The PDK used here is ASAP7 with modified .lib files: the timing, capacitance and power values were changed, while the .lef, .gds and wire RC files are unchanged. All results below are for the modified .lib, and differ from what the original PDK gives.

$ cat config.mk
export PLATFORM = asap7
export DESIGN_NAME = tmds_video_source
export DESIGN_NICKNAME = d
export VERILOG_FILES = /design/src/rtl/tmds_video_source.sv
export SDC_FILE = /design/constraint.sdc
export NUM_CORES = 1
export LEC_CHECK = 0
export BUFFER_PORTS_ARGS = -buffer_cell BUFx4_ASAP7_75t_R
export CAP_MARGIN = 40
export CORE_MARGIN = 1
export CORE_UTILIZATION = 47
export CORNER = WC
export CTS_BUF_LIST = BUFx4_ASAP7_75t_R BUFx8_ASAP7_75t_R BUFx16f_ASAP7_75t_R
export DETAILED_ROUTE_END_ITERATION = 6
export GPL_ROUTABILITY_DRIVEN = 1
export GPL_TIMING_DRIVEN = 0
export HOLD_SLACK_MARGIN = 15.0
export PLACE_DENSITY_LB_ADDON = 0.05
export SYNTH_ARGS = -nofsm -noshare
export SYNTH_HDL_FRONTEND = slang
export SYNTH_SLANG_ARGS = --single-unit
export TNS_END_PERCENT = 100
export WC_NLDM_LIB_FILES = /design/modified/asap7sc7p5t_AO_RVT_SS_nldm_211120.lib /design/modified/asap7sc7p5t_INVBUF_RVT_SS_nldm_220122.lib /design/modified/asap7sc7p5t_OA_RVT_SS_nldm_211120.lib /design/modified/asap7sc7p5t_SIMPLE_RVT_SS_nldm_211120.lib /design/modified/asap7sc7p5t_SEQ_RVT_SS_nldm_220123.lib
$ cat constraint.sdc
# times in ps, capacitances in fF
create_clock -name clk -period 940 [get_ports clk]
set_clock_uncertainty 5 [all_clocks]
set_input_delay 235 -clock clk [delete_from_list [all_inputs] [get_ports clk]]
set_output_delay 235 -clock clk [all_outputs]
set_load 0.5 [all_outputs]
$ cat src/rtl/tmds_video_source.sv
// Timing generator and three-channel TMDS encoder producing control, preamble,
// guard-band and DC-balanced pixel words with a fixed three-cycle pipeline.
module tmds_video_source #(
  parameter int unsigned H_ACTIVE  = 1280,
  parameter int unsigned H_FP      = 110,
  parameter int unsigned H_SYNC    = 40,
  parameter int unsigned H_BP      = 220,
  parameter int unsigned V_ACTIVE  = 720,
  parameter int unsigned V_FP      = 5,
  parameter int unsigned V_SYNC    = 5,
  parameter int unsigned V_BP      = 20,
  parameter bit          HSYNC_POL = 1'b1,
  parameter bit          VSYNC_POL = 1'b1,
  parameter int unsigned PREAMBLE  = 8,
  parameter int unsigned GUARD     = 2
) (
  input  logic        clk,
  input  logic        rst_n,
  input  logic        en,
  output logic        pix_req,
  input  logic [23:0] pix_rgb,
  output logic        frame_start,
  output logic [29:0] data,
  output logic        valid
);

  localparam int unsigned H_BLANK     = H_FP + H_SYNC + H_BP;
  localparam int unsigned V_BLANK     = V_FP + V_SYNC + V_BP;
  localparam int unsigned H_TOTAL     = H_BLANK + H_ACTIVE;
  localparam int unsigned V_TOTAL     = V_BLANK + V_ACTIVE;
  localparam int unsigned HW          = (H_TOTAL > 1) ? $clog2(H_TOTAL) : 1;
  localparam int unsigned VW          = (V_TOTAL > 1) ? $clog2(V_TOTAL) : 1;
  localparam int unsigned PRE_START   = H_BLANK - PREAMBLE - GUARD;
  localparam int unsigned GUARD_START = H_BLANK - GUARD;

  localparam logic [9:0] CTL_TKN0 = 10'b1101010100;
  localparam logic [9:0] CTL_TKN1 = 10'b0010101011;
  localparam logic [9:0] CTL_TKN2 = 10'b0101010100;
  localparam logic [9:0] CTL_TKN3 = 10'b1010101011;
  localparam logic [9:0] GB_CH02  = 10'b1011001100;
  localparam logic [9:0] GB_CH1   = 10'b0100110011;

  typedef enum logic [1:0] {PER_CTRL, PER_PRE, PER_GUARD, PER_DATA} period_e;

  if (H_BP < PREAMBLE + GUARD) begin : g_param_check
    $fatal(1, "tmds_video_source: H_BP must be >= PREAMBLE + GUARD");
  end

  function automatic logic [9:0] ctl_token(input logic [1:0] c);
    case (c)
      2'b00:   return CTL_TKN0;
      2'b01:   return CTL_TKN1;
      2'b10:   return CTL_TKN2;
      default: return CTL_TKN3;
    endcase
  endfunction

  // First 8b/10b stage: XOR or XNOR chain, whichever gives fewer transitions
  function automatic logic [8:0] tm_min(input logic [7:0] d);
    logic [8:0] q;
    logic       use_xnor;
    use_xnor = ($countones(d) > 4) || (($countones(d) == 4) && !d[0]);
    q = '0;
    q[0] = d[0];
    for (int i = 1; i < 8; i++) begin
      q[i] = use_xnor ? ~(q[i-1] ^ d[i]) : (q[i-1] ^ d[i]);
    end
    q[8] = ~use_xnor;
    return q;
  endfunction

  // Second stage: returns {next_disparity, word}
  function automatic logic [14:0] dc_balance(input logic [8:0] qm, input logic signed [4:0] cnt);
    logic signed [4:0] bal;
    logic signed [4:0] nxt;
    logic [9:0]        w;
    bal = $signed(5'($countones(qm[7:0])) << 1) - 5'sd8;
    if (cnt == 5'sd0 || bal == 5'sd0) begin
      w   = {~qm[8], qm[8], qm[8] ? qm[7:0] : ~qm[7:0]};
      nxt = qm[8] ? cnt + bal : cnt - bal;
    end else if ((cnt > 5'sd0) == (bal > 5'sd0)) begin
      w   = {1'b1, qm[8], ~qm[7:0]};
      nxt = cnt - bal + (qm[8] ? 5'sd2 : 5'sd0);
    end else begin
      w   = {1'b0, qm[8], qm[7:0]};
      nxt = cnt + bal - (qm[8] ? 5'sd0 : 5'sd2);
    end
    return {nxt, w};
  endfunction

  logic [HW-1:0]    hcnt;
  logic [VW-1:0]    vcnt;
  logic             hs, vs, active_line, de;
  period_e          period_c;
  logic [1:0]       ctl_c;
  period_e          s1_period, s2_period;
  logic [1:0]       s1_ctl, s2_ctl;
  logic [23:0]      s1_rgb;
  logic [2:0][8:0]  s2_qm;
  logic             en_d1, en_d2;
  logic [2:0][4:0]  disp, disp_nxt;
  logic [2:0][14:0] res;
  logic [29:0]      data_nxt;

  // Frame counters; held at the frame origin while disabled
  always_ff @(posedge clk or negedge rst_n) begin
    if (!rst_n) begin
      hcnt <= '0;
      vcnt <= '0;
    end else if (!en) begin
      hcnt <= '0;
      vcnt <= '0;
    end else if (hcnt == HW'(H_TOTAL - 1)) begin
      hcnt <= '0;
      vcnt <= (vcnt == VW'(V_TOTAL - 1)) ? '0 : vcnt + VW'(1);
    end else begin
      hcnt <= hcnt + HW'(1);
    end
  end

  always_comb begin
    hs          = (hcnt >= HW'(H_FP)) && (hcnt < HW'(H_FP + H_SYNC));
    vs          = (vcnt >= VW'(V_FP)) && (vcnt < VW'(V_FP + V_SYNC));
    active_line = vcnt >= VW'(V_BLANK);
    de          = active_line && (hcnt >= HW'(H_BLANK));
    pix_req     = de && en;
    frame_start = en && rst_n && (hcnt == '0) && (vcnt == '0);
    ctl_c       = en ? {vs ^ ~VSYNC_POL, hs ^ ~HSYNC_POL} : 2'b00;
    period_c    = PER_CTRL;
    if (en) begin
      if (de)                                              period_c = PER_DATA;
      else if (active_line && hcnt >= HW'(GUARD_START))    period_c = PER_GUARD;
      else if (active_line && hcnt >= HW'(PRE_START))      period_c = PER_PRE;
    end
  end

  // Stages 1 and 2: capture input, then transition-minimise each channel
  always_ff @(posedge clk or negedge rst_n) begin
    if (!rst_n) begin
      s1_period <= PER_CTRL;
      s1_ctl    <= 2'b00;
      s1_rgb    <= '0;
      s2_period <= PER_CTRL;
      s2_ctl    <= 2'b00;
      s2_qm     <= '0;
      en_d1     <= 1'b0;
      en_d2     <= 1'b0;
    end else begin
      s1_period <= period_c;
      s1_ctl    <= ctl_c;
      s1_rgb    <= pix_rgb;
      s2_period <= s1_period;
      s2_ctl    <= s1_ctl;
      for (int c = 0; c < 3; c++) begin
        s2_qm[c] <= tm_min(s1_rgb[8*c +: 8]);
      end
      en_d1 <= en;
      en_d2 <= en_d1;
    end
  end

  always_comb begin
    disp_nxt = '0;
    for (int c = 0; c < 3; c++) begin
      res[c] = dc_balance(s2_qm[c], $signed(disp[c]));
    end
    case (s2_period)
      PER_DATA: begin
        data_nxt = {res[2][9:0], res[1][9:0], res[0][9:0]};
        for (int c = 0; c < 3; c++) begin
          disp_nxt[c] = res[c][14:10];
        end
      end
      PER_GUARD: data_nxt = {GB_CH02, GB_CH1, GB_CH02};
      PER_PRE:   data_nxt = {CTL_TKN0, CTL_TKN1, ctl_token(s2_ctl)};
      default:   data_nxt = {CTL_TKN0, CTL_TKN0, ctl_token(s2_ctl)};
    endcase
  end

  // Stage 3: output word and running disparity
  always_ff @(posedge clk or negedge rst_n) begin
    if (!rst_n) begin
      data  <= {3{CTL_TKN0}};
      disp  <= '0;
      valid <= 1'b0;
    end else begin
      data  <= data_nxt;
      disp  <= disp_nxt;
      valid <= en_d2;
    end
  end

endmodule
$ cat asap7_excerpts/config.mk
# From asap7/config.mk (excerpt)
# A value set with ?= is a default, which the design's own settings replace.
export DONT_USE_CELLS          = *x1p*_ASAP7* *xp*_ASAP7*
export DONT_USE_CELLS          += SDF* ICG*
export IO_PLACER_H             ?= M4
export IO_PLACER_V             ?= M5
export MIN_ROUTING_LAYER       ?= M2
export MIN_CLK_ROUTING_LAYER   ?= M4
export MAX_ROUTING_LAYER       ?= M7
$ cat asap7_excerpts/tech.lef
# From asap7/lef/asap7_tech_1x_201209.lef (excerpt)
LAYER M2
  TYPE ROUTING ;
  DIRECTION HORIZONTAL ;
  WIDTH 0.018 ;
  PITCH 0.045 0.036 ;
END M2
LAYER M3
  TYPE ROUTING ;
  DIRECTION VERTICAL ;
  PITCH 0.036 ;
  WIDTH 0.018 ;
END M3
LAYER M4
  TYPE ROUTING ;
  DIRECTION HORIZONTAL ;
  PITCH 0.048 ;
  WIDTH 0.024 ;
END M4
LAYER M5
  TYPE ROUTING ;
  DIRECTION VERTICAL ;
  PITCH 0.048 ;
  WIDTH 0.024 ;
END M5
LAYER M6
  TYPE ROUTING ;
  DIRECTION HORIZONTAL ;
  PITCH 0.064 ;
  WIDTH 0.032 ;
END M6
LAYER M7
  TYPE ROUTING ;
  DIRECTION VERTICAL ;
  PITCH 0.064 ;
  WIDTH 0.032 ;
  TYPE ROUTING ;
  DIRECTION VERTICAL ;
END M7
# From asap7/lef/asap7sc7p5t_28_R_1x_220121a.lef (excerpt)
SITE asap7sc7p5t
  CLASS CORE ;
  SIZE 0.054 BY 0.270 ;
END asap7sc7p5t
$ cat asap7_excerpts/setRC.tcl
# From asap7/setRC.tcl (excerpt)
# kohm/um and fF/um, for estimates until the routed wires are extracted.
set_layer_rc -layer M2 -resistance 4.62311E-02 -capacitance 1.84542E-01
set_layer_rc -layer M3 -resistance 3.63251E-02 -capacitance 1.53955E-01
set_layer_rc -layer M4 -resistance 2.03083E-02 -capacitance 1.89434E-01
set_layer_rc -layer M5 -resistance 1.93005E-02 -capacitance 1.71593E-01
set_layer_rc -layer M6 -resistance 1.18619E-02 -capacitance 1.76146E-01
set_layer_rc -layer M7 -resistance 1.25311E-02 -capacitance 1.47030E-01
set_wire_rc -signal -resistance 3.23151E-02 -capacitance 1.73323E-01
set_wire_rc -clock -resistance 5.13971E-02 -capacitance 1.44549E-01
$ cat asap7_excerpts/modified/cells.lib
/* modified .lib: these are not the original PDK's values */
/* Excerpt of the modified library that the flow read. It holds, for a selection of cell families,
   the type with the most total area after synthesis of run 1. Some cells of the worst setup path
   after synthesis of run 1 are included. Delay tables are given for some arcs of that path, cut to
   the rows and columns near its slews and loads. Of an arc's conditions, only those that set its
   delay on the path are kept. The other tables are samples, cut to their first index points. All
   files have the units and conditions of the first. Everything else is left out. */
/* /design/modified/asap7sc7p5t_AO_RVT_SS_nldm_211120.lib (modified) */
library (asap7sc7p5t_AO_RVT_SS_nldm_211120) {
  delay_model : table_lookup;
  capacitive_load_unit (1,ff);
  leakage_power_unit : "1pW";
  time_unit : "1ps";
  voltage_unit : "1V";
  nom_voltage : 0.63;
  lu_table_template (delay_template_7x7_x1) {
    variable_1 : input_net_transition;
    variable_2 : total_output_net_capacitance;
  }
  cell (AO21x1_ASAP7_75t_R) {
    area : 0.08748;
    leakage_power () {
      value : 2217.84;
    }
    pin (Y) {
      direction : output;
      function : "(A1 * A2) + (B)";
      timing () {
        related_pin : "B";
        timing_sense : positive_unate;
        timing_type : combinational;
        when : "(!A1 * A2)";
        cell_rise (delay_template_7x7_x1) {
          index_1 ("20, 40, 80");
          index_2 ("0.72, 1.44");
          values ( \
            "26.5038, 31.7224", \
            "32.5174, 37.8101", \
            "40.9341, 46.3019" \
          );
        }
      }
    }
    pin (A1) {
      direction : input;
      capacitance : 0.699728;
    }
    pin (A2) {
      direction : input;
      capacitance : 0.718423;
    }
    pin (B) {
      direction : input;
      capacitance : 0.719632;
    }
  }
}
/* /design/modified/asap7sc7p5t_INVBUF_RVT_SS_nldm_220122.lib (modified) */
library (asap7sc7p5t_INVBUF_RVT_SS_nldm_211120) {
  lu_table_template (delay_template_7x7_x1) {
    variable_1 : input_net_transition;
    variable_2 : total_output_net_capacitance;
  }
  cell (BUFx2_ASAP7_75t_R) {
    area : 0.0729;
    leakage_power () {
      value : 2131.07;
    }
    pin (Y) {
      direction : output;
      function : "A";
      timing () {
        related_pin : "A";
        timing_sense : positive_unate;
        timing_type : combinational;
        cell_rise (delay_template_7x7_x1) {
          index_1 ("5, 10");
          index_2 ("1.44, 2.88");
          values ( \
            "23.919, 29.1107", \
            "25.7781, 30.9931" \
          );
        }
      }
    }
    pin (A) {
      direction : input;
      capacitance : 0.714165;
    }
  }
  cell (INVx1_ASAP7_75t_R) {
    area : 0.04374;
    leakage_power () {
      value : 1103.17;
    }
    pin (Y) {
      direction : output;
      function : "!A";
      timing () {
        related_pin : "A";
        timing_sense : negative_unate;
        timing_type : combinational;
        cell_rise (delay_template_7x7_x1) {
          index_1 ("10, 20, 40, 80");
          index_2 ("0.72, 1.44, 2.88");
          values ( \
            "8.3109, 11.6618, 18.2407", \
            "10.7991, 14.2204, 20.8141", \
            "14.3191, 19.0466, 26.2031", \
            "18.9782, 25.5611, 35.446" \
          );
        }
      }
    }
    pin (A) {
      direction : input;
      capacitance : 0.711882;
    }
  }
}
/* /design/modified/asap7sc7p5t_OA_RVT_SS_nldm_211120.lib (modified) */
library (asap7sc7p5t_OA_RVT_SS_nldm_211120) {
  lu_table_template (delay_template_7x7_x1) {
    variable_1 : input_net_transition;
    variable_2 : total_output_net_capacitance;
  }
  cell (OA21x2_ASAP7_75t_R) {
    area : 0.10206;
    leakage_power () {
      value : 2470.72;
    }
    pin (Y) {
      direction : output;
      function : "(A1 * B) + (A2 * B)";
      timing () {
        related_pin : "A1";
        timing_sense : positive_unate;
        timing_type : combinational;
        cell_rise (delay_template_7x7_x1) {
          index_1 ("5, 10");
          index_2 ("1.44, 2.88");
          values ( \
            "38.0486, 45.3594", \
            "39.9778, 47.2986" \
          );
        }
      }
    }
    pin (A1) {
      direction : input;
      capacitance : 0.523265;
    }
    pin (A2) {
      direction : input;
      capacitance : 0.553782;
    }
    pin (B) {
      direction : input;
      capacitance : 0.54224;
    }
  }
}
/* /design/modified/asap7sc7p5t_SIMPLE_RVT_SS_nldm_211120.lib (modified) */
library (asap7sc7p5t_SIMPLE_RVT_SS_nldm_211120) {
  lu_table_template (delay_template_7x7_x1) {
    variable_1 : input_net_transition;
    variable_2 : total_output_net_capacitance;
  }
  power_lut_template (power_template_7x7_x1) {
    variable_1 : input_transition_time;
    variable_2 : total_output_net_capacitance;
  }
  cell (AND2x2_ASAP7_75t_R) {
    area : 0.08748;
    pin (Y) {
      direction : output;
      function : "(A * B)";
      timing () {
        related_pin : "B";
        timing_sense : positive_unate;
        timing_type : combinational;
        cell_rise (delay_template_7x7_x1) {
          index_1 ("20, 40");
          index_2 ("1.44, 2.88");
          values ( \
            "26.9472, 31.5937", \
            "32.1067, 36.7343" \
          );
        }
      }
    }
    pin (A) {
      direction : input;
      capacitance : 0.57727;
    }
    pin (B) {
      direction : input;
      capacitance : 0.632601;
    }
  }
  cell (AND3x1_ASAP7_75t_R) {
    area : 0.08748;
    leakage_power () {
      value : 1764.13;
    }
    pin (Y) {
      direction : output;
      function : "(A * B * C)";
    }
    pin (A) {
      direction : input;
      capacitance : 0.707782;
    }
    pin (B) {
      direction : input;
      capacitance : 0.659362;
    }
    pin (C) {
      direction : input;
      capacitance : 0.658342;
    }
  }
  cell (FAx1_ASAP7_75t_R) {
    area : 0.20412;
    leakage_power () {
      value : 3851.25;
    }
    pin (CON) {
      direction : output;
      function : "(!A * !B) + (!A * !CI) + (!B * !CI)";
      internal_power () {
        related_pin : "CI";
        when : "(!A * B)";
        rise_power (power_template_7x7_x1) {
          index_1 ("5, 10");
          index_2 ("0.72, 1.44");
          values ( \
            "0.123023, 0.123461", \
            "0.122273, 0.12303" \
          );
        }
      }
    }
    pin (SN) {
      direction : output;
      function : "(A * B * !CI) + (A * !B * CI) + (!A * B * CI) + (!A * !B * !CI)";
      timing () {
        related_pin : "CON";
        timing_sense : negative_unate;
        timing_type : combinational_fall;
        when : "(A * B * !CI)";
        cell_fall (delay_template_7x7_x1) {
          index_1 ("80, 160");
          index_2 ("0.72, 1.44, 2.88");
          values ( \
            "22.1046, 27.9549, 37.1195", \
            "29.251, 37.462, 50.1012" \
          );
        }
      }
    }
    pin (A) {
      direction : input;
      capacitance : 1.96726;
    }
    pin (B) {
      direction : input;
      capacitance : 2.15253;
    }
    pin (CI) {
      direction : input;
      capacitance : 1.63344;
    }
  }
  cell (NAND2x1_ASAP7_75t_R) {
    area : 0.08748;
    leakage_power () {
      value : 1550.25;
    }
    pin (Y) {
      direction : output;
      function : "(!A) + (!B)";
      timing () {
        related_pin : "A";
        timing_sense : negative_unate;
        timing_type : combinational;
        cell_rise (delay_template_7x7_x1) {
          index_1 ("5, 10");
          index_2 ("0.72, 1.44");
          values ( \
            "14.0395, 18.4912", \
            "15.5816, 20.0715" \
          );
        }
      }
    }
    pin (A) {
      direction : input;
      capacitance : 0.980393;
    }
    pin (B) {
      direction : input;
      capacitance : 0.979911;
    }
  }
  cell (NOR2x1_ASAP7_75t_R) {
    area : 0.08748;
    leakage_power () {
      value : 1988.22;
    }
    pin (Y) {
      direction : output;
      function : "(!A * !B)";
      timing () {
        related_pin : "A";
        timing_sense : negative_unate;
        timing_type : combinational;
        cell_rise (delay_template_7x7_x1) {
          index_1 ("5, 10");
          index_2 ("0.72, 1.44");
          values ( \
            "15.4786, 20.6402", \
            "17.2902, 22.4902" \
          );
        }
      }
    }
    pin (A) {
      direction : input;
      capacitance : 1.26928;
    }
    pin (B) {
      direction : input;
      capacitance : 1.29013;
    }
  }
  cell (OR2x4_ASAP7_75t_R) {
    area : 0.11664;
    pin (Y) {
      direction : output;
      function : "(A) + (B)";
      timing () {
        related_pin : "A";
        timing_sense : positive_unate;
        timing_type : combinational;
        cell_rise (delay_template_7x7_x1) {
          index_1 ("40, 80, 160");
          index_2 ("2.88, 5.76");
          values ( \
            "35.3211, 39.7083", \
            "45.2516, 49.709", \
            "59.8954, 64.6531" \
          );
        }
      }
    }
    pin (A) {
      direction : input;
      capacitance : 0.635796;
    }
    pin (B) {
      direction : input;
      capacitance : 0.656544;
    }
  }
  cell (OR3x1_ASAP7_75t_R) {
    area : 0.08748;
    leakage_power () {
      value : 1009.46;
    }
    pin (Y) {
      direction : output;
      function : "(A) + (B) + (C)";
    }
    pin (A) {
      direction : input;
      capacitance : 0.741392;
    }
    pin (B) {
      direction : input;
      capacitance : 0.689719;
    }
    pin (C) {
      direction : input;
      capacitance : 0.690422;
    }
  }
  cell (TIEHIx1_ASAP7_75t_R) {
    area : 0.04374;
    leakage_power () {
      value : 1.17366;
    }
    pin (H) {
      direction : output;
      function : "1";
    }
  }
  cell (XNOR2x2_ASAP7_75t_R) {
    area : 0.16038;
    leakage_power () {
      value : 5543.13;
    }
    pin (Y) {
      direction : output;
      function : "(A * B) + (!A * !B)";
      timing () {
        related_pin : "B";
        timing_sense : negative_unate;
        timing_type : combinational;
        when : "!A";
        cell_fall (delay_template_7x7_x1) {
          index_1 ("10, 20, 40");
          index_2 ("1.44, 2.88, 5.76");
          values ( \
            "66.1647, 73.1765, 84.4649", \
            "69.9394, 76.9369, 88.2421", \
            "76.7067, 83.7157, 95.0102" \
          );
        }
      }
      internal_power () {
        related_pin : "B";
        when : "!A";
        rise_power (power_template_7x7_x1) {
          index_1 ("5, 10");
          index_2 ("1.44, 2.88");
          values ( \
            "0.292247, 0.296417", \
            "0.289573, 0.293655" \
          );
        }
      }
    }
    pin (A) {
      direction : input;
      capacitance : 1.01045;
    }
    pin (B) {
      direction : input;
      capacitance : 0.961846;
    }
  }
}
/* /design/modified/asap7sc7p5t_SEQ_RVT_SS_nldm_220123.lib (modified) */
library (asap7sc7p5t_SEQ_RVT_SS_nldm_220123) {
  lu_table_template (delay_template_7x7) {
    variable_1 : input_net_transition;
    variable_2 : total_output_net_capacitance;
  }
  power_lut_template (passive_power_template_7x1) {
    variable_1 : input_transition_time;
  }
  cell (DFFASRHQNx1_ASAP7_75t_R) {
    area : 0.37908;
    leakage_power () {
      value : 5445.97;
    }
    pin (QN) {
      direction : output;
      function : "IQN";
      timing () {
        related_pin : "CLK";
        timing_sense : non_unate;
        timing_type : rising_edge;
        cell_fall (delay_template_7x7) {
          index_1 ("5, 10");
          index_2 ("1.44, 2.88, 5.76, 11.52");
          values ( \
            "79.8316, 92.4657, 110.755, 139.828", \
            "81.4809, 94.1175, 112.395, 141.499" \
          );
        }
      }
    }
    pin (CLK) {
      direction : input;
      capacitance : 0.572856;
      internal_power () {
        when : "(!D * !RESETN * !SETN * !QN)";
        rise_power (passive_power_template_7x1) {
          index_1 ("5, 10");
          values ( \
            "0.154956, 0.153808" \
          );
        }
      }
    }
    pin (D) {
      direction : input;
      capacitance : 0.696711;
    }
    pin (RESETN) {
      direction : input;
      capacitance : 0.929313;
    }
    pin (SETN) {
      direction : input;
      capacitance : 1.35486;
    }
    ff (IQN,IQNN) {
      clear : "!SETN";
      clocked_on : "CLK";
      next_state : "!D";
      preset : "!RESETN";
    }
  }
}
# results with the modified .lib
# Use of the excerpt's cells after synthesis of run 1
[synth_cell_usage]
columns = ["cell_type", "n", "area_um2"]
rows = [
  ["DFFASRHQNx1", 125, 47.385],
  ["XNOR2x2", 62, 9.944],
  ["FAx1", 26, 5.307],
  ["INVx1", 116, 5.074],
  ["AND3x1", 37, 3.237],
  ["NAND2x1", 36, 3.149],
  ["AO21x1", 32, 2.799],
  ["OR3x1", 27, 2.362],
  ["OA21x2", 23, 2.347],
  ["AND2x2", 24, 2.100],
  ["NOR2x1", 13, 1.137],
  ["BUFx2", 15, 1.094],
  ["OR2x4", 2, 0.233],
  ["TIEHIx1", 1, 0.044],
  ["types not in the excerpt (28)", 174, 23.182],
  ["total", 713, 109.394],
]

# Cell delays on the worst setup path before layout of run 1
# OpenSTA, ideal clock, no wires.
[synth_launch]
path_type = "register to register"
launch_clock_arrival_ps = 0.0
[synth_path_arcs]
columns = ["cell_type", "arc", "edge_in_out", "in_slew_ps", "load_fF", "cell_delay_ps", "out_arrival_ps"]
rows = [
  ["DFFASRHQNx1", "CLK->QN", "rise->fall", 0.0, 3.71, 96.1, 96.1],
  ["FAx1", "B->CON", "fall->rise", 60.4, 4.27, 64.6, 160.7],
  ["FAx1", "CON->SN", "rise->fall", 105.3, 1.63, 32.3, 193.1],
  ["FAx1", "CI->CON", "fall->rise", 46.8, 4.15, 58.5, 251.5],
  ["FAx1", "CON->SN", "rise->fall", 101.4, 0.71, 23.9, 275.5],
  ["INVx1", "A->Y", "fall->rise", 32.5, 1.63, 18.1, 293.6],
  ["FAx1", "CI->SN", "rise->rise", 22.5, 3.85, 98.1, 391.7],
  ["OR2x4", "A->Y", "rise->rise", 128.3, 3.24, 54.7, 446.4],
  ["XNOR2x1", "A->Y", "rise->rise", 19.9, 0.96, 41.4, 487.9],
  ["XNOR2x2", "B->Y", "rise->fall", 40.0, 5.27, 93.1, 580.9],
  ["FAx1", "B->SN", "fall->fall", 47.0, 2.37, 82.4, 663.4],
  ["INVx1", "A->Y", "fall->rise", 61.1, 1.41, 22.2, 685.6],
  ["AND3x1", "A->Y", "rise->rise", 26.4, 1.59, 37.1, 722.7],
  ["AND2x2", "B->Y", "rise->rise", 27.1, 0.96, 27.2, 749.9],
  ["XNOR2x2", "B->Y", "rise->fall", 14.1, 0.87, 64.9, 814.8],
  ["XNOR2x2", "B->Y", "fall->rise", 20.5, 0.51, 54.4, 869.3],
  ["AO32x1", "B2->Y", "rise->rise", 17.1, 0.71, 37.9, 907.1],
  ["AO21x1", "B->Y", "rise->rise", 22.8, 0.70, 27.2, 934.3],
]
[synth_path_end]
arrival_time_ps = 934.3
t_required_ps = 903.3
setup_slack_ps = -31.0

# results with the modified .lib
==> results.md, run 1 <==
- The height of the chip is around 17 µm.
- The total number of yosys warnings is 1.
- The aggregate routed wire length is between 1500 and 2000 µm.
- 60 I/O pins were placed.
- The global routing usage summed across all routing layers is under 10%.
- At the end of routability-driven placement, the weighted congestion stood at 0.5489.
- The number of placement rows is 56.
- The number of failing setup endpoints in the final timing report is 0.
- The required time of the worst setup path is roughly 1100 ps.
- The routed length per instance is roughly 1.7 µm.
- TritonCTS created 17 clock buffers.
- The horizontal die dimension is roughly 17 µm.
- After filler insertion, the fill cell instance count of the layout stands at around 1.2k.
- The worst hold path startpoint is s1_period[0].
- The clock insertion delay at the later pin of the skew report is ~190 ps.
- After routing the design area is roughly 130 µm².
- Summed over all instances, the cell type with the most area after synthesis is DFFASRHQNx1.
- The end of the worst register-to-register path is disp[9].
- Once placement finished, the instance area stood at roughly 130 µm².
- Using the TritonRoute via totals, the vias-per-cell ratio works out to between 6 and 7.
- Data arrives at the worst endpoint at between 1000 and 1500 ps.
- Sequential cells were found to cover between 40 and 50% of the synthesized design area.
- The global route total overflow is 0.
- The average footprint of a synthesized cell is roughly 0.15 µm².
- In the final layout, the share of cells above drive strength 1 is about a third.
- The half-perimeter wire length after placement is 1416 µm.
- In this design, the stage delay of the slowest critical-path cell is roughly 100 ps.
- STA classifies the critical path startpoint as a register.
- After layout, the worst path uses 98.58% of the clock period.
- TritonCTS built the clock tree.
- Setup repair after global routing could not meet its margin everywhere.
- The count of different cell masters after synthesis is 42.
- The die covers around 300 µm².
- The run finished with clean final reports.
- Among all stages on the critical path, the largest delay is contributed by DFFASRHQNx1.
- The first routing iteration left approximately 110 violations.
- The accumulated negative setup slack is 0 ps.
- Leaving out fill and tap cells, the most frequent cells in the layout are 125 x DFFASRHQNx1, 125 x TIEHIx1, 117 x INVx1.
- The clock transition time at the flip-flop clock pins of the worst setup and hold paths is roughly 24 ps.
- In the routed design, unresolved DRC markers number 0.
- The area share of the leading cell type in the synthesized netlist is 43.32%.
- In this run the register-to-register setup slack is 13 ps.
- The number of failing hold endpoints at the final stage is 0.
- The top achievable clock speed is roughly 1100 MHz.
- The worst max-slew margin expressed relative to the limit is 34.77%.
- After clock tree synthesis, the repair step resized 0 gates.
- The root buffer cell is BUFx4.
- The final count of pins violating max slew is 0.
- The post-synthesis async set-or-reset flop share is 100.0%.
- After synthesis, the cell types taking the most area are DFFASRHQNx1 43%, XNOR2x2 9.1%, FAx1 4.9%, INVx1 4.6%, XOR2x2 3.8%.
- The area growth from synthesis to layout is 21.79%.
- The startpoint of the worst-slack reg-to-reg timing path is s2_qm[10].
- The post-layout net count is between 900 and 1k.
- The cts-stage hold buffer count is 0.
- The cell count after synthesis is slightly above 700.
- At the pin with the least slew margin, the transition time is between 200 and 250 ps.
- The first-pass detailed-route iteration total is 4.
- The clock net sink count is 125.
- The cell seen most often among critical-path stages is FAx1.
- The number of antenna diodes in the final layout is 0.
- The area of the core is around 230 µm².
- The worst setup path is of the register to register kind.
- Buffers placed on the I/O ports in this run total roughly 60.
- The path with the worst hold slack has its endpoint at s2_period[0].
- For this configuration, the core starts out at a cell density of between 40 and 50%.
- The pin count of the biggest net entering global routing is 55.
- The depth of the most critical reg-to-reg path is 14.
- The finished layout holds between 1k and 1.5k standard cells, fillers aside.
- The depth of the worst hold-timing path is 1.
- Once detail routing completed, the nets flagged for antenna violations numbered 0.
- After detailed placement, the design holds a cell count of between 1k and 1.5k.
- The highest net fanout along the worst path is 5.
- The worst setup path is captured at a register.
- The via count of the first global-routing pass is around 6.6k.
- In this run the number of H-tree levels came out at 4.
- After layout, the minimum clock period comes to roughly 930 ps.
- Among all flip-flop cells after synthesis, the most frequent one is DFFASRHQNx1.
- The synthesized design contains between 100 and 150 register bits.
- Max-cap violations in this run came to 0.
- The wire length of the first global-routing pass is 3102 µm.
- The count of vias placed by the detailed router is between 6k and 7k.
- The maximum clock insertion buffer count is 2.
- In this run the worst hold path is classified as register to register.
- Walking the worst path, the cells encountered are FAx1 -> FAx1 -> INVx1 -> FAx1 -> OR2x4 -> XNOR2x1 -> XNOR2x2 -> FAx1 -> FAx1 -> AND2x2 -> XNOR2x2 -> XNOR2x2 -> AO32x1 -> AO21x1.
- The total standard cell area after synthesis is about 110 µm².
- The most critical setup path has its startpoint at s2_qm[10].
## registers in the layout, summed over array words and instances (netlist names)
name / flops
data: 30
s2_qm: 27
s1_rgb: 24
disp: 12
hcnt: 11
vcnt: 10
s1_ctl: 2
s1_period: 2
s2_ctl: 2
s2_period: 2
en_d1: 1
en_d2: 1
valid: 1
## worst max-delay path, delay by kind of cell (launching register included)
kind            cells  cell delay (ps)
xor+xnor            4              256
compound gates      2               87
simple gates        2               83
buf+inv             1               20
flops               1              105
fa+ha+maj           5              351
## layer usage
layer	part of all wire, %	track usage, %	wire [µm]
M2	37	16.92	676
M3	56	17.35	1022
M7	0	0	0
M5	2.1	1.779	39
M6	0	0	0
M4	5.1	2.214	93
## cells by family (layout without fill, tap and decap cells)
family,after synthesis,after routing,synth area share [%]
compound gates,99,99,9.783
xor+xnor,117,117,17.54
fa+ha+maj,40,40,6.531
buf+inv,138,249,6.557
flops,125,125,43.32
other cells,1,125,0.03998
simple gates,193,193,16.23
## through the flow
step	hold slack (ps)	setup slack [ps]	util [%]
final	43.14	13.34	57.86
after global routing	44.06	-11.60	57.86
after global placement	53.52	-77.17	53.90
after CTS	43.93	-25.03	57.45
after detailed placement	53.62	-83.02	54.50
after floorplan	53.25	-30.12	-
## synthesized netlist by cell type (3+ instances only)
| cell | count |
|---|---|
| DFFASRHQNx1 | 125 |
| INVx1 | 116 |
| XNOR2x2 | 62 |
| AND3x1 | 37 |
| NAND2x1 | 36 |
| AO21x1 | 32 |
| OR3x1 | 27 |
| FAx1 | 26 |
| XOR2x2 | 26 |
| AND2x2 | 24 |
| OA21x2 | 23 |
| OR2x2 | 22 |
| XNOR2x1 | 22 |
| BUFx2 | 15 |
| MAJx2 | 14 |
| NOR2x1 | 13 |
| AND4x1 | 11 |
| OA211x2 | 11 |
| OAI21x1 | 11 |
| AOI21x1 | 10 |
| OR4x1 | 10 |
| XOR2x1 | 7 |
| AO33x2 | 4 |
| BUFx6f | 4 |
| NOR3x1 | 3 |
| OR5x1 | 3 |
## area by class of cell
cell class,count,area (µm²),area share (%)
well taps,112,3.266,2.451
plain buffers,21,2.027,1.521
clock buffers,18,5.409,4.060
inverters,117,5.147,3.863
repair buffers,81,8.806,6.610
multi-input cells,449,54.79,41.12
clock inverters,12,0.9331,0.7004
tie cells,125,5.468,4.104
flip-flops and latches,125,47.39,35.57
## how the worst max path moves through the flow
stage | endpoint | slack (ps)
finish | disp[9] | 13
global route | disp[9] | -12
CTS | disp[9] | -25
detailed placement | disp[9] | -83
global placement | disp[9] | -77
floorplan | disp[9] | -30
## timing repair
action / in CTS / in global routing
pin swaps: 6 / 14
hold endpoints to repair: 0 / 0
setup buffers: 6 / 13
setup endpoints to repair: 24 / 13
Power of run 1 is left out: the tool's default activity adds up to more than one toggle a clock period on the data nets, which glitch-free logic cannot reach.
==> run 2: changes to the inputs <==
Settings changed: ABC_AREA set to 1, CORE_UTILIZATION 47 to 41.
# results with the modified .lib
==> results.md, run 2 <==
- Outcome: finished, final reports clean (unchanged).
- The global routing usage summed across all routing layers came to 7.174% (was 7.866%).
- The final clock period utilization by the worst path came to 95.90% (was 98.58%).
- The flip-flop count of the largest register, all copies and words added came to 30 (unchanged).
- The H-tree depth reported by CTS was 4 (unchanged).
- The wire length of the first global-routing pass was 3236 µm (was 3102 µm).
- The number of fill cells is 1521 (was 1156).
- The number of maximum-capacitance constraint violations was 0 (unchanged).
- Top library cells by usage in the layout, fill and taps aside: 179 x INVx1, 125 x DFFASRHQNx1, 125 x TIEHIx1 (was 125 x DFFASRHQNx1, 125 x TIEHIx1, 117 x INVx1).
- The clock transition time at the flip-flop clock pins of the worst setup and hold paths came to 23 ps (was 24 ps).
- The area growth from synthesis to layout is 20.59% (was 21.79%).
- The via count of the first global-routing pass is 6744 (was 6582).
- The startpoint class of the critical path is a register (unchanged).
- The number of antenna cells inserted came to 0 (unchanged).
- The nature of the critical path endpoint is a register (unchanged).
- The post-layout net count was 1118 (was 990).
- Leading cell types by total area after synthesis: DFFASRHQNx1 41%, NAND2x1 8.2%, INVx1 6.6%, XOR2x2 6.1%, FAx1 4.6% (was DFFASRHQNx1 43%, XNOR2x2 9.1%, FAx1 4.9%, INVx1 4.6%, XOR2x2 3.8%).
- The clock net sink count came to 125 (unchanged).
- The number of failing hold endpoints at the final stage is 0 (unchanged).
- The count of different cell masters after synthesis is 35 (was 42).
- The kind of path behind the tightest hold check is register to register (unchanged).
- The type of the setup path with the least slack is register to register (unchanged).
- The remaining number of nets flagged by the antenna check after routing was 0 (unchanged).
- The area share of the leading cell type in the synthesized netlist is 40.98% (was 43.32%).
- The number of clock buffers inserted by TritonCTS is 17 (unchanged).
- The violation count after the first detailed-route iteration is 153 (was 114).
- The transition at the pin with the smallest max-transition slack is 207.8 ps (was 208.7 ps).
- The maximum clock insertion buffer count was 2 (unchanged).
- The global route total overflow is 0 (unchanged).
- The vias per cell is 6.008 (was 6.198).
- The worst max-slew margin expressed relative to the limit is 35.05% (was 34.77%).
- The leading register cell type out of synthesis was DFFASRHQNx1 (unchanged).
- The first-pass detailed-route iteration total was 3 (was 4).
- The highest net fanout along the worst path is 4 (was 5).
- The die area is 353.1 µm² (was 297.8 µm²).
- The most area-hungry cell type in the Yosys netlist is DFFASRHQNx1 (unchanged).
- The pin count of the biggest net entering global routing is 52 (was 55).
- The cell seen most often among critical-path stages is NAND2x1 (was FAx1).
- The kind of cell adding the most delay to the critical path is simple AND/OR/NAND/NOR gates (was adder cells).
- The post-route worst hold slack is 44.69 ps (was 43.14 ps).
- The number of failing setup endpoints in the final timing report is 0 (unchanged).
- CP cell instances: FAx1 -> FAx1 -> INVx1 -> FAx1 -> NOR2x1 -> INVx1 -> NAND2x1 -> NAND2x1 -> INVx1 -> NAND2x1 -> NAND3x1 -> NAND2x1 -> FAx1 -> INVx1 -> AND4x1 -> NAND2x1 -> NAND3x1 -> NAND2x1 -> AOI21x1 (was FAx1 -> FAx1 -> INVx1 -> FAx1 -> OR2x4 -> XNOR2x1 -> XNOR2x2 -> FAx1 -> FAx1 -> AND2x2 -> XNOR2x2 -> XNOR2x2 -> AO32x1 -> AO21x1).
- The initial core utilization is 41.94% (was 47.51%).
- The total number of yosys warnings is 1 (unchanged).
- Commonest cells post-synth: 175 x INVx1, 125 x DFFASRHQNx1, 108 x NAND2x1 (was 125 x DFFASRHQNx1, 116 x INVx1, 62 x XNOR2x2).
- The arrival time of data at the critical path endpoint was 1046 ps (was 1090 ps).
- The final routed DRC violation total is 0 (unchanged).
- Registers with the most flip-flops: data (30), s2_qm (27), s1_rgb (24) (unchanged).
- The number of placement rows is 61 (was 56).
- The number of synthesized register bits is 125 (unchanged).
- The stage delay of the slowest cell on the critical path was 112 ps (was 105 ps).
- The required time of the worst setup path is 1084 ps (was 1103 ps).
- The register ranked first by flip-flop count is data (unchanged).
- The clock insertion delay at the later pin of the skew report is 187 ps (about the same).
- The master of the slowest instance on the critical path is DFFASRHQNx1 (unchanged).
- The aggregate routed wire length was 1971 µm (was 1831 µm).
- The number of buffers added on ports is 59 (unchanged).
- The area of the core is 275.7 µm² (was 230.2 µm²).
- The sequential standard cell area is 47.39 µm² (unchanged).
- The weighted congestion reported at the end of routability-driven placement is 0.5386 (was 0.5489).
- The half-perimeter wire length after placement was 1574 µm (was 1416 µm).
- The cell count after synthesis is 846 (was 713).
- The final count of pins violating max slew is 0 (unchanged).
- The leading cell type by number of instances after synthesis was INVx1 (was DFFASRHQNx1).
- The accumulated negative setup slack is 0 ps (unchanged).
- The horizontal die dimension is 18.79 µm (was 17.26 µm).
- The top achievable clock speed was 1109 MHz (was 1079 MHz).
- The register area share after synthesis is 40.98% (was 43.32%).
- The root buffer cell is BUFx4 (unchanged).
- The number of top-level design ports is 60 (unchanged).
- The cts-stage hold buffer count is 0 (unchanged).
- The routed length per instance was 1.644 µm (was 1.727 µm).
- The post-synthesis async set-or-reset flop share is 100.0% (unchanged).
- The average footprint of a synthesized cell is 0.1367 µm² (was 0.1534 µm²).
- The total standard cell area after synthesis is 115.6 µm² (was 109.4 µm²).
- The time the final worst path needs with I/O delays and setup came to 901.4 ps (was 926.7 ps).
- The number of buffers and inverters on the critical path is 4 (was 1).
- The area of the multi-input gates is 60.16 µm² (was 54.79 µm²).
- The count of vias placed by the detailed router is 7203 (was 6570).
- The most frequent standard cell in the layout excluding fill and tap cells is INVx1.
- The proportion of layout cells with a drive suffix above 1 is 25.81% (was 34.18%).
- The height of the chip is 18.79 µm (was 17.26 µm).
- The clock tree from TritonCTS is done (unchanged).
## run 2: cell count changes after synthesis, sizes merged, moves of 15 or more
cell   change
AND2      +25
AND3      +15
NAND2     +83
INV       +60
NAND3     +32
XNOR2     -69
## run 2: cell families after synthesis
logic type	Yosys count	share of synthesized area (%)
AOI/OAI and AO/OA	115	10.34
and+or+nand+nor	332	28.15
xor gates and xnor gates	61	8.512
other	1	0.03783
buffers and inverters	184	7.163
DFF	125	40.98
adders and majority gates	28	4.817
## run 2: per-layer routing
layer / wire [µm] / global-route usage [%] / part of all wire, %
M6: 0 / 0 / 0
M7: 0 / 0 / 0
M4: 105 / 2.041 / 5.3
M5: 53 / 1.955 / 2.7
M3: 974 / 14.29 / 49
M2: 838 / 17.02 / 43
## run 2: stage by stage
| stage | instances | instance area [µm²] | setup slack (ps) | util (%) |
|---|---|---|---|---|
| 2_1_floorplan | 970 | 121.0 | 74.84 | - |
| 3_3_place_gp | 1151 | 130.6 | -0.09431 | 47.38 |
| 3_5_place_dp | 1153 | 131.6 | -3.453 | 47.72 |
| 4_1_cts | 1186 | 138.2 | 0.5006 | 50.13 |
| 5_1_grt | 1199 | 139.4 | -1.923 | 50.57 |
| 6_report | 1199 | 139.4 | 38.59 | 50.57 |
## run 2: final timing paths
path                                endpoint         start  cells past startpoint  slack, ps
worst max register to register       disp[4]      s2_qm[0]                     19         39
worst min register to register  s2_period[1]  s1_period[1]                      1         45
min in group asynchronous         s1_rgb[11]         rst_n                      1         50
worst max-delay path                 disp[4]      s2_qm[0]                     19         39
max in group asynchronous            data[2]         rst_n                      2        690
worst min-delay path            s2_period[1]  s1_period[1]                      1         45
## run 2: area by class of cell
cell class	instances	share of cell area, %
flip-flops and latches	125	33.99
well taps	122	2.551
tie cells	125	3.921
repair buffers	76	5.814
plain buffers	7	0.3660
clock inverters	11	0.5124
multi-input cells	536	43.15
clock buffers	20	4.130
inverters	177	5.574
## run 2: timing repair
item                                   CTS  global route
gates cloned                             0             0
resized for setup                        0             5
endpoints found under the hold margin    0             0
setup endpoints to repair                3            13
setup buffers                            2            13
pin swaps                                5            13
Power of run 2 is left out for the same reason.
==> run 3: changes to the inputs <==
Settings changed: PLACE_DENSITY set to 0.59, PLACE_DENSITY_LB_ADDON 0.05 to unset.
# results with the modified .lib
==> results.md, run 3 (synthesis results as in run 2) <==
- The core utilization of the finished layout was 50.57% (about the same).
- The H-tree depth reported by CTS is 4 (unchanged).
- The horizontal die dimension is 18.79 µm (unchanged).
- The number of top-level design ports came to 60 (unchanged).
- The number of buffers added on ports is 59 (unchanged).
- The die area is 353.1 µm² (unchanged).
- The worst max-slew margin expressed relative to the limit is 35.17% (was 35.05%).
- The count of vias placed by the detailed router was 7227 (was 7203).
- CP cell instances: FAx1 -> FAx1 -> INVx1 -> FAx1 -> NOR2x1 -> INVx1 -> NAND2x1 -> NAND2x2 -> NAND2x1 -> NAND2x1 -> NAND2x1 -> OAI21x1 -> FAx1 -> INVx1 -> AND4x1 -> NAND2x1 -> NAND3x1 -> NAND2x1 -> AOI21x1 (was FAx1 -> FAx1 -> INVx1 -> FAx1 -> NOR2x1 -> INVx1 -> NAND2x1 -> NAND2x1 -> INVx1 -> NAND2x1 -> NAND3x1 -> NAND2x1 -> FAx1 -> INVx1 -> AND4x1 -> NAND2x1 -> NAND3x1 -> NAND2x1 -> AOI21x1).
- The routed length on M2 was 809 µm (was 838 µm).
- The proportion of layout cells with a drive suffix above 1 came to 25.72% (was 25.81%).
- The register ranked first by flip-flop count was data (unchanged).
- The number of fill cells is 1507 (was 1521).
- The aggregate routed wire length was 1933 µm (was 1971 µm).
- The global route total overflow is 0 (unchanged).
- The violation count after the first detailed-route iteration came to 154 (was 153).
- The area of the core is 275.7 µm² (unchanged).
- The nature of the critical path endpoint is a register (unchanged).
- The stage delay of the slowest cell on the critical path is 100 ps (was 112 ps).
- The vias per cell is 6.028 (was 6.008).
- The startpoint class of the critical path is a register (unchanged).
- The pin count of the biggest net entering global routing is 51 (was 52).
- The via count of the first global-routing pass came to 6699 (was 6744).
- The final clock period utilization by the worst path is 95.39% (was 95.90%).
- The number of maximum-capacitance constraint violations is 0 (unchanged).
- Top library cells by usage in the layout, fill and taps aside: 177 x INVx1, 125 x DFFASRHQNx1, 125 x TIEHIx1 (was 179 x INVx1, 125 x DFFASRHQNx1, 125 x TIEHIx1).
- The required time of the worst setup path came to 1084 ps (about the same).
- The clock transition time at the flip-flop clock pins of the worst setup and hold paths was 24 ps (was 23 ps).
- The weighted congestion reported at the end of routability-driven placement is 0.5595 (was 0.5386).
- The global routing usage summed across all routing layers is 7.078% (was 7.174%).
- The post-layout net count is 1117 (was 1118).
- The number of clock buffers inserted by TritonCTS came to 17 (unchanged).
- The first-pass detailed-route iteration total is 2 (was 3).
- The remaining number of nets flagged by the antenna check after routing is 0 (unchanged).
- The half-perimeter wire length after placement is 1546 µm (was 1574 µm).
- The final routed DRC violation total came to 0 (unchanged).
- The initial core utilization is 41.94% (unchanged).
- The kind of path behind the tightest hold check is register to register (unchanged).
- The M3 wire length is 958 µm (was 974 µm).
- The arrival time of data at the critical path endpoint is 1041 ps (was 1046 ps).
- The clock tree from TritonCTS is done (unchanged).
- The number of failing hold endpoints at the final stage is 0 (unchanged).
- The clock insertion delay at the later pin of the skew report is 188 ps (was 187 ps).
- The clock net sink count is 125 (unchanged).
- The highest net fanout along the worst path is 4 (unchanged).
- The height of the chip is 18.79 µm (unchanged).
- Registers with the most flip-flops: data (30), s2_qm (27), s1_rgb (24) (unchanged).
- The root buffer cell is BUFx4 (unchanged).
- The flip-flop count of the largest register, all copies and words added is 30 (unchanged).
- The cell seen most often among critical-path stages is NAND2x1 (unchanged).
- The most frequent standard cell in the layout excluding fill and tap cells is INVx1 (unchanged).
- The transition at the pin with the smallest max-transition slack is 207.4 ps (was 207.8 ps).
- The wire length of the first global-routing pass is 3203 µm (was 3236 µm).
- The final count of pins violating max slew was 0 (unchanged).
- The M4 wire length is 122 µm (was 105 µm).
- The type of the setup path with the least slack is register to register (unchanged).
- The highest metal layer used by the detailed router is M5 (unchanged).
- The number of placement rows is 61 (unchanged).
- The top achievable clock speed is 1115 MHz (was 1109 MHz).
- The time the final worst path needs with I/O delays and setup is 896.6 ps (was 901.4 ps).
- The number of failing setup endpoints in the final timing report is 0 (unchanged).
- Outcome: finished, final reports clean (unchanged).
- The routed length per instance is 1.612 µm (was 1.644 µm).
- The area growth from synthesis to layout is 20.58% (was 20.59%).
- The number of antenna cells inserted came to 0 (unchanged).
- The maximum clock insertion buffer count is 2 (unchanged).
- The master of the slowest instance on the critical path is DFFASRHQNx1 (unchanged).
## run 3: cell types whose count changed in the layout (fill, tap and decap cells not counted), sizes merged
cell  delta
BUF      -1
INV      +1
## run 3: final cells by class
cell class | count | area (µm²) | share of cell area, %
multi-input combinational | 536 | 60.03 | 43.06
tap | 122 | 3.558 | 2.552
clock inverter | 12 | 0.9040 | 0.6484
buffer | 7 | 0.5103 | 0.3660
inverter | 177 | 7.771 | 5.574
timing repair buffer | 75 | 8.034 | 5.762
sequential | 125 | 47.39 | 33.99
tie | 125 | 5.468 | 3.922
clock buffer | 20 | 5.759 | 4.131
## run 3: path summary, 6_finish.rpt
| kind | end | cells after the start | slack (ps) | from |
|---|---|---|---|---|
| min in group asynchronous | s1_rgb[4] | 1 | 53 | rst_n |
| max reg2reg | disp[9] | 19 | 43 | s2_qm[9] |
| max | disp[9] | 19 | 43 | s2_qm[9] |
| min reg2reg | s2_period[1] | 1 | 46 | s1_period[1] |
| max in group asynchronous | data[19] | 2 | 692 | rst_n |
| min | s2_period[1] | 1 | 46 | s1_period[1] |
## run 3: through the flow
step / worst slack (ps) / hold slack (ps) / cells / setup TNS [ps] / instance area, µm²
6_report: 43.36 / 45.83 / 1199 / 0 / 139.4
5_1_grt: -3.150 / 47.45 / 1199 / -3.150 / 139.4
4_1_cts: 5.075 / 46.68 / 1187 / 0 / 138.4
3_5_place_dp: 3.738 / 53.63 / 1153 / 0 / 131.6
3_3_place_gp: 9.441 / 53.57 / 1151 / 0 / 130.6
2_1_floorplan: 74.84 / 53.25 / 970 / 0 / 121.0
## run 3: worst max-delay path: cells and delay by family, from the launching register on
family | cells | cell delay [ps]
AND/OR/NAND/NOR | 10 | 295
AO/OA/AOI/OAI | 2 | 60
adder cells (fa/ha/maj) | 4 | 322
buffers and inverters | 3 | 75
flip-flops | 1 | 100
## run 3: metal layers
metal  GRT usage (%)  vias to the layer above
M3             14.05                      255
M4             2.198                       43
M1                 -                     2893
M6                 0                        0
M5             1.637                        0
M2             16.93                     4036
M7                 0                        -
## run 3: what timing repair did
| item | CTS | global route |
|---|---|---|
| gates resized for setup | 0 | 2 |
| setup buffers | 2 | 12 |
| endpoints found under the setup margin | 2 | 7 |
| hold buffers | 0 | 0 |
| pin swaps | 3 | 16 |
Power of run 3 is left out for the same reason.
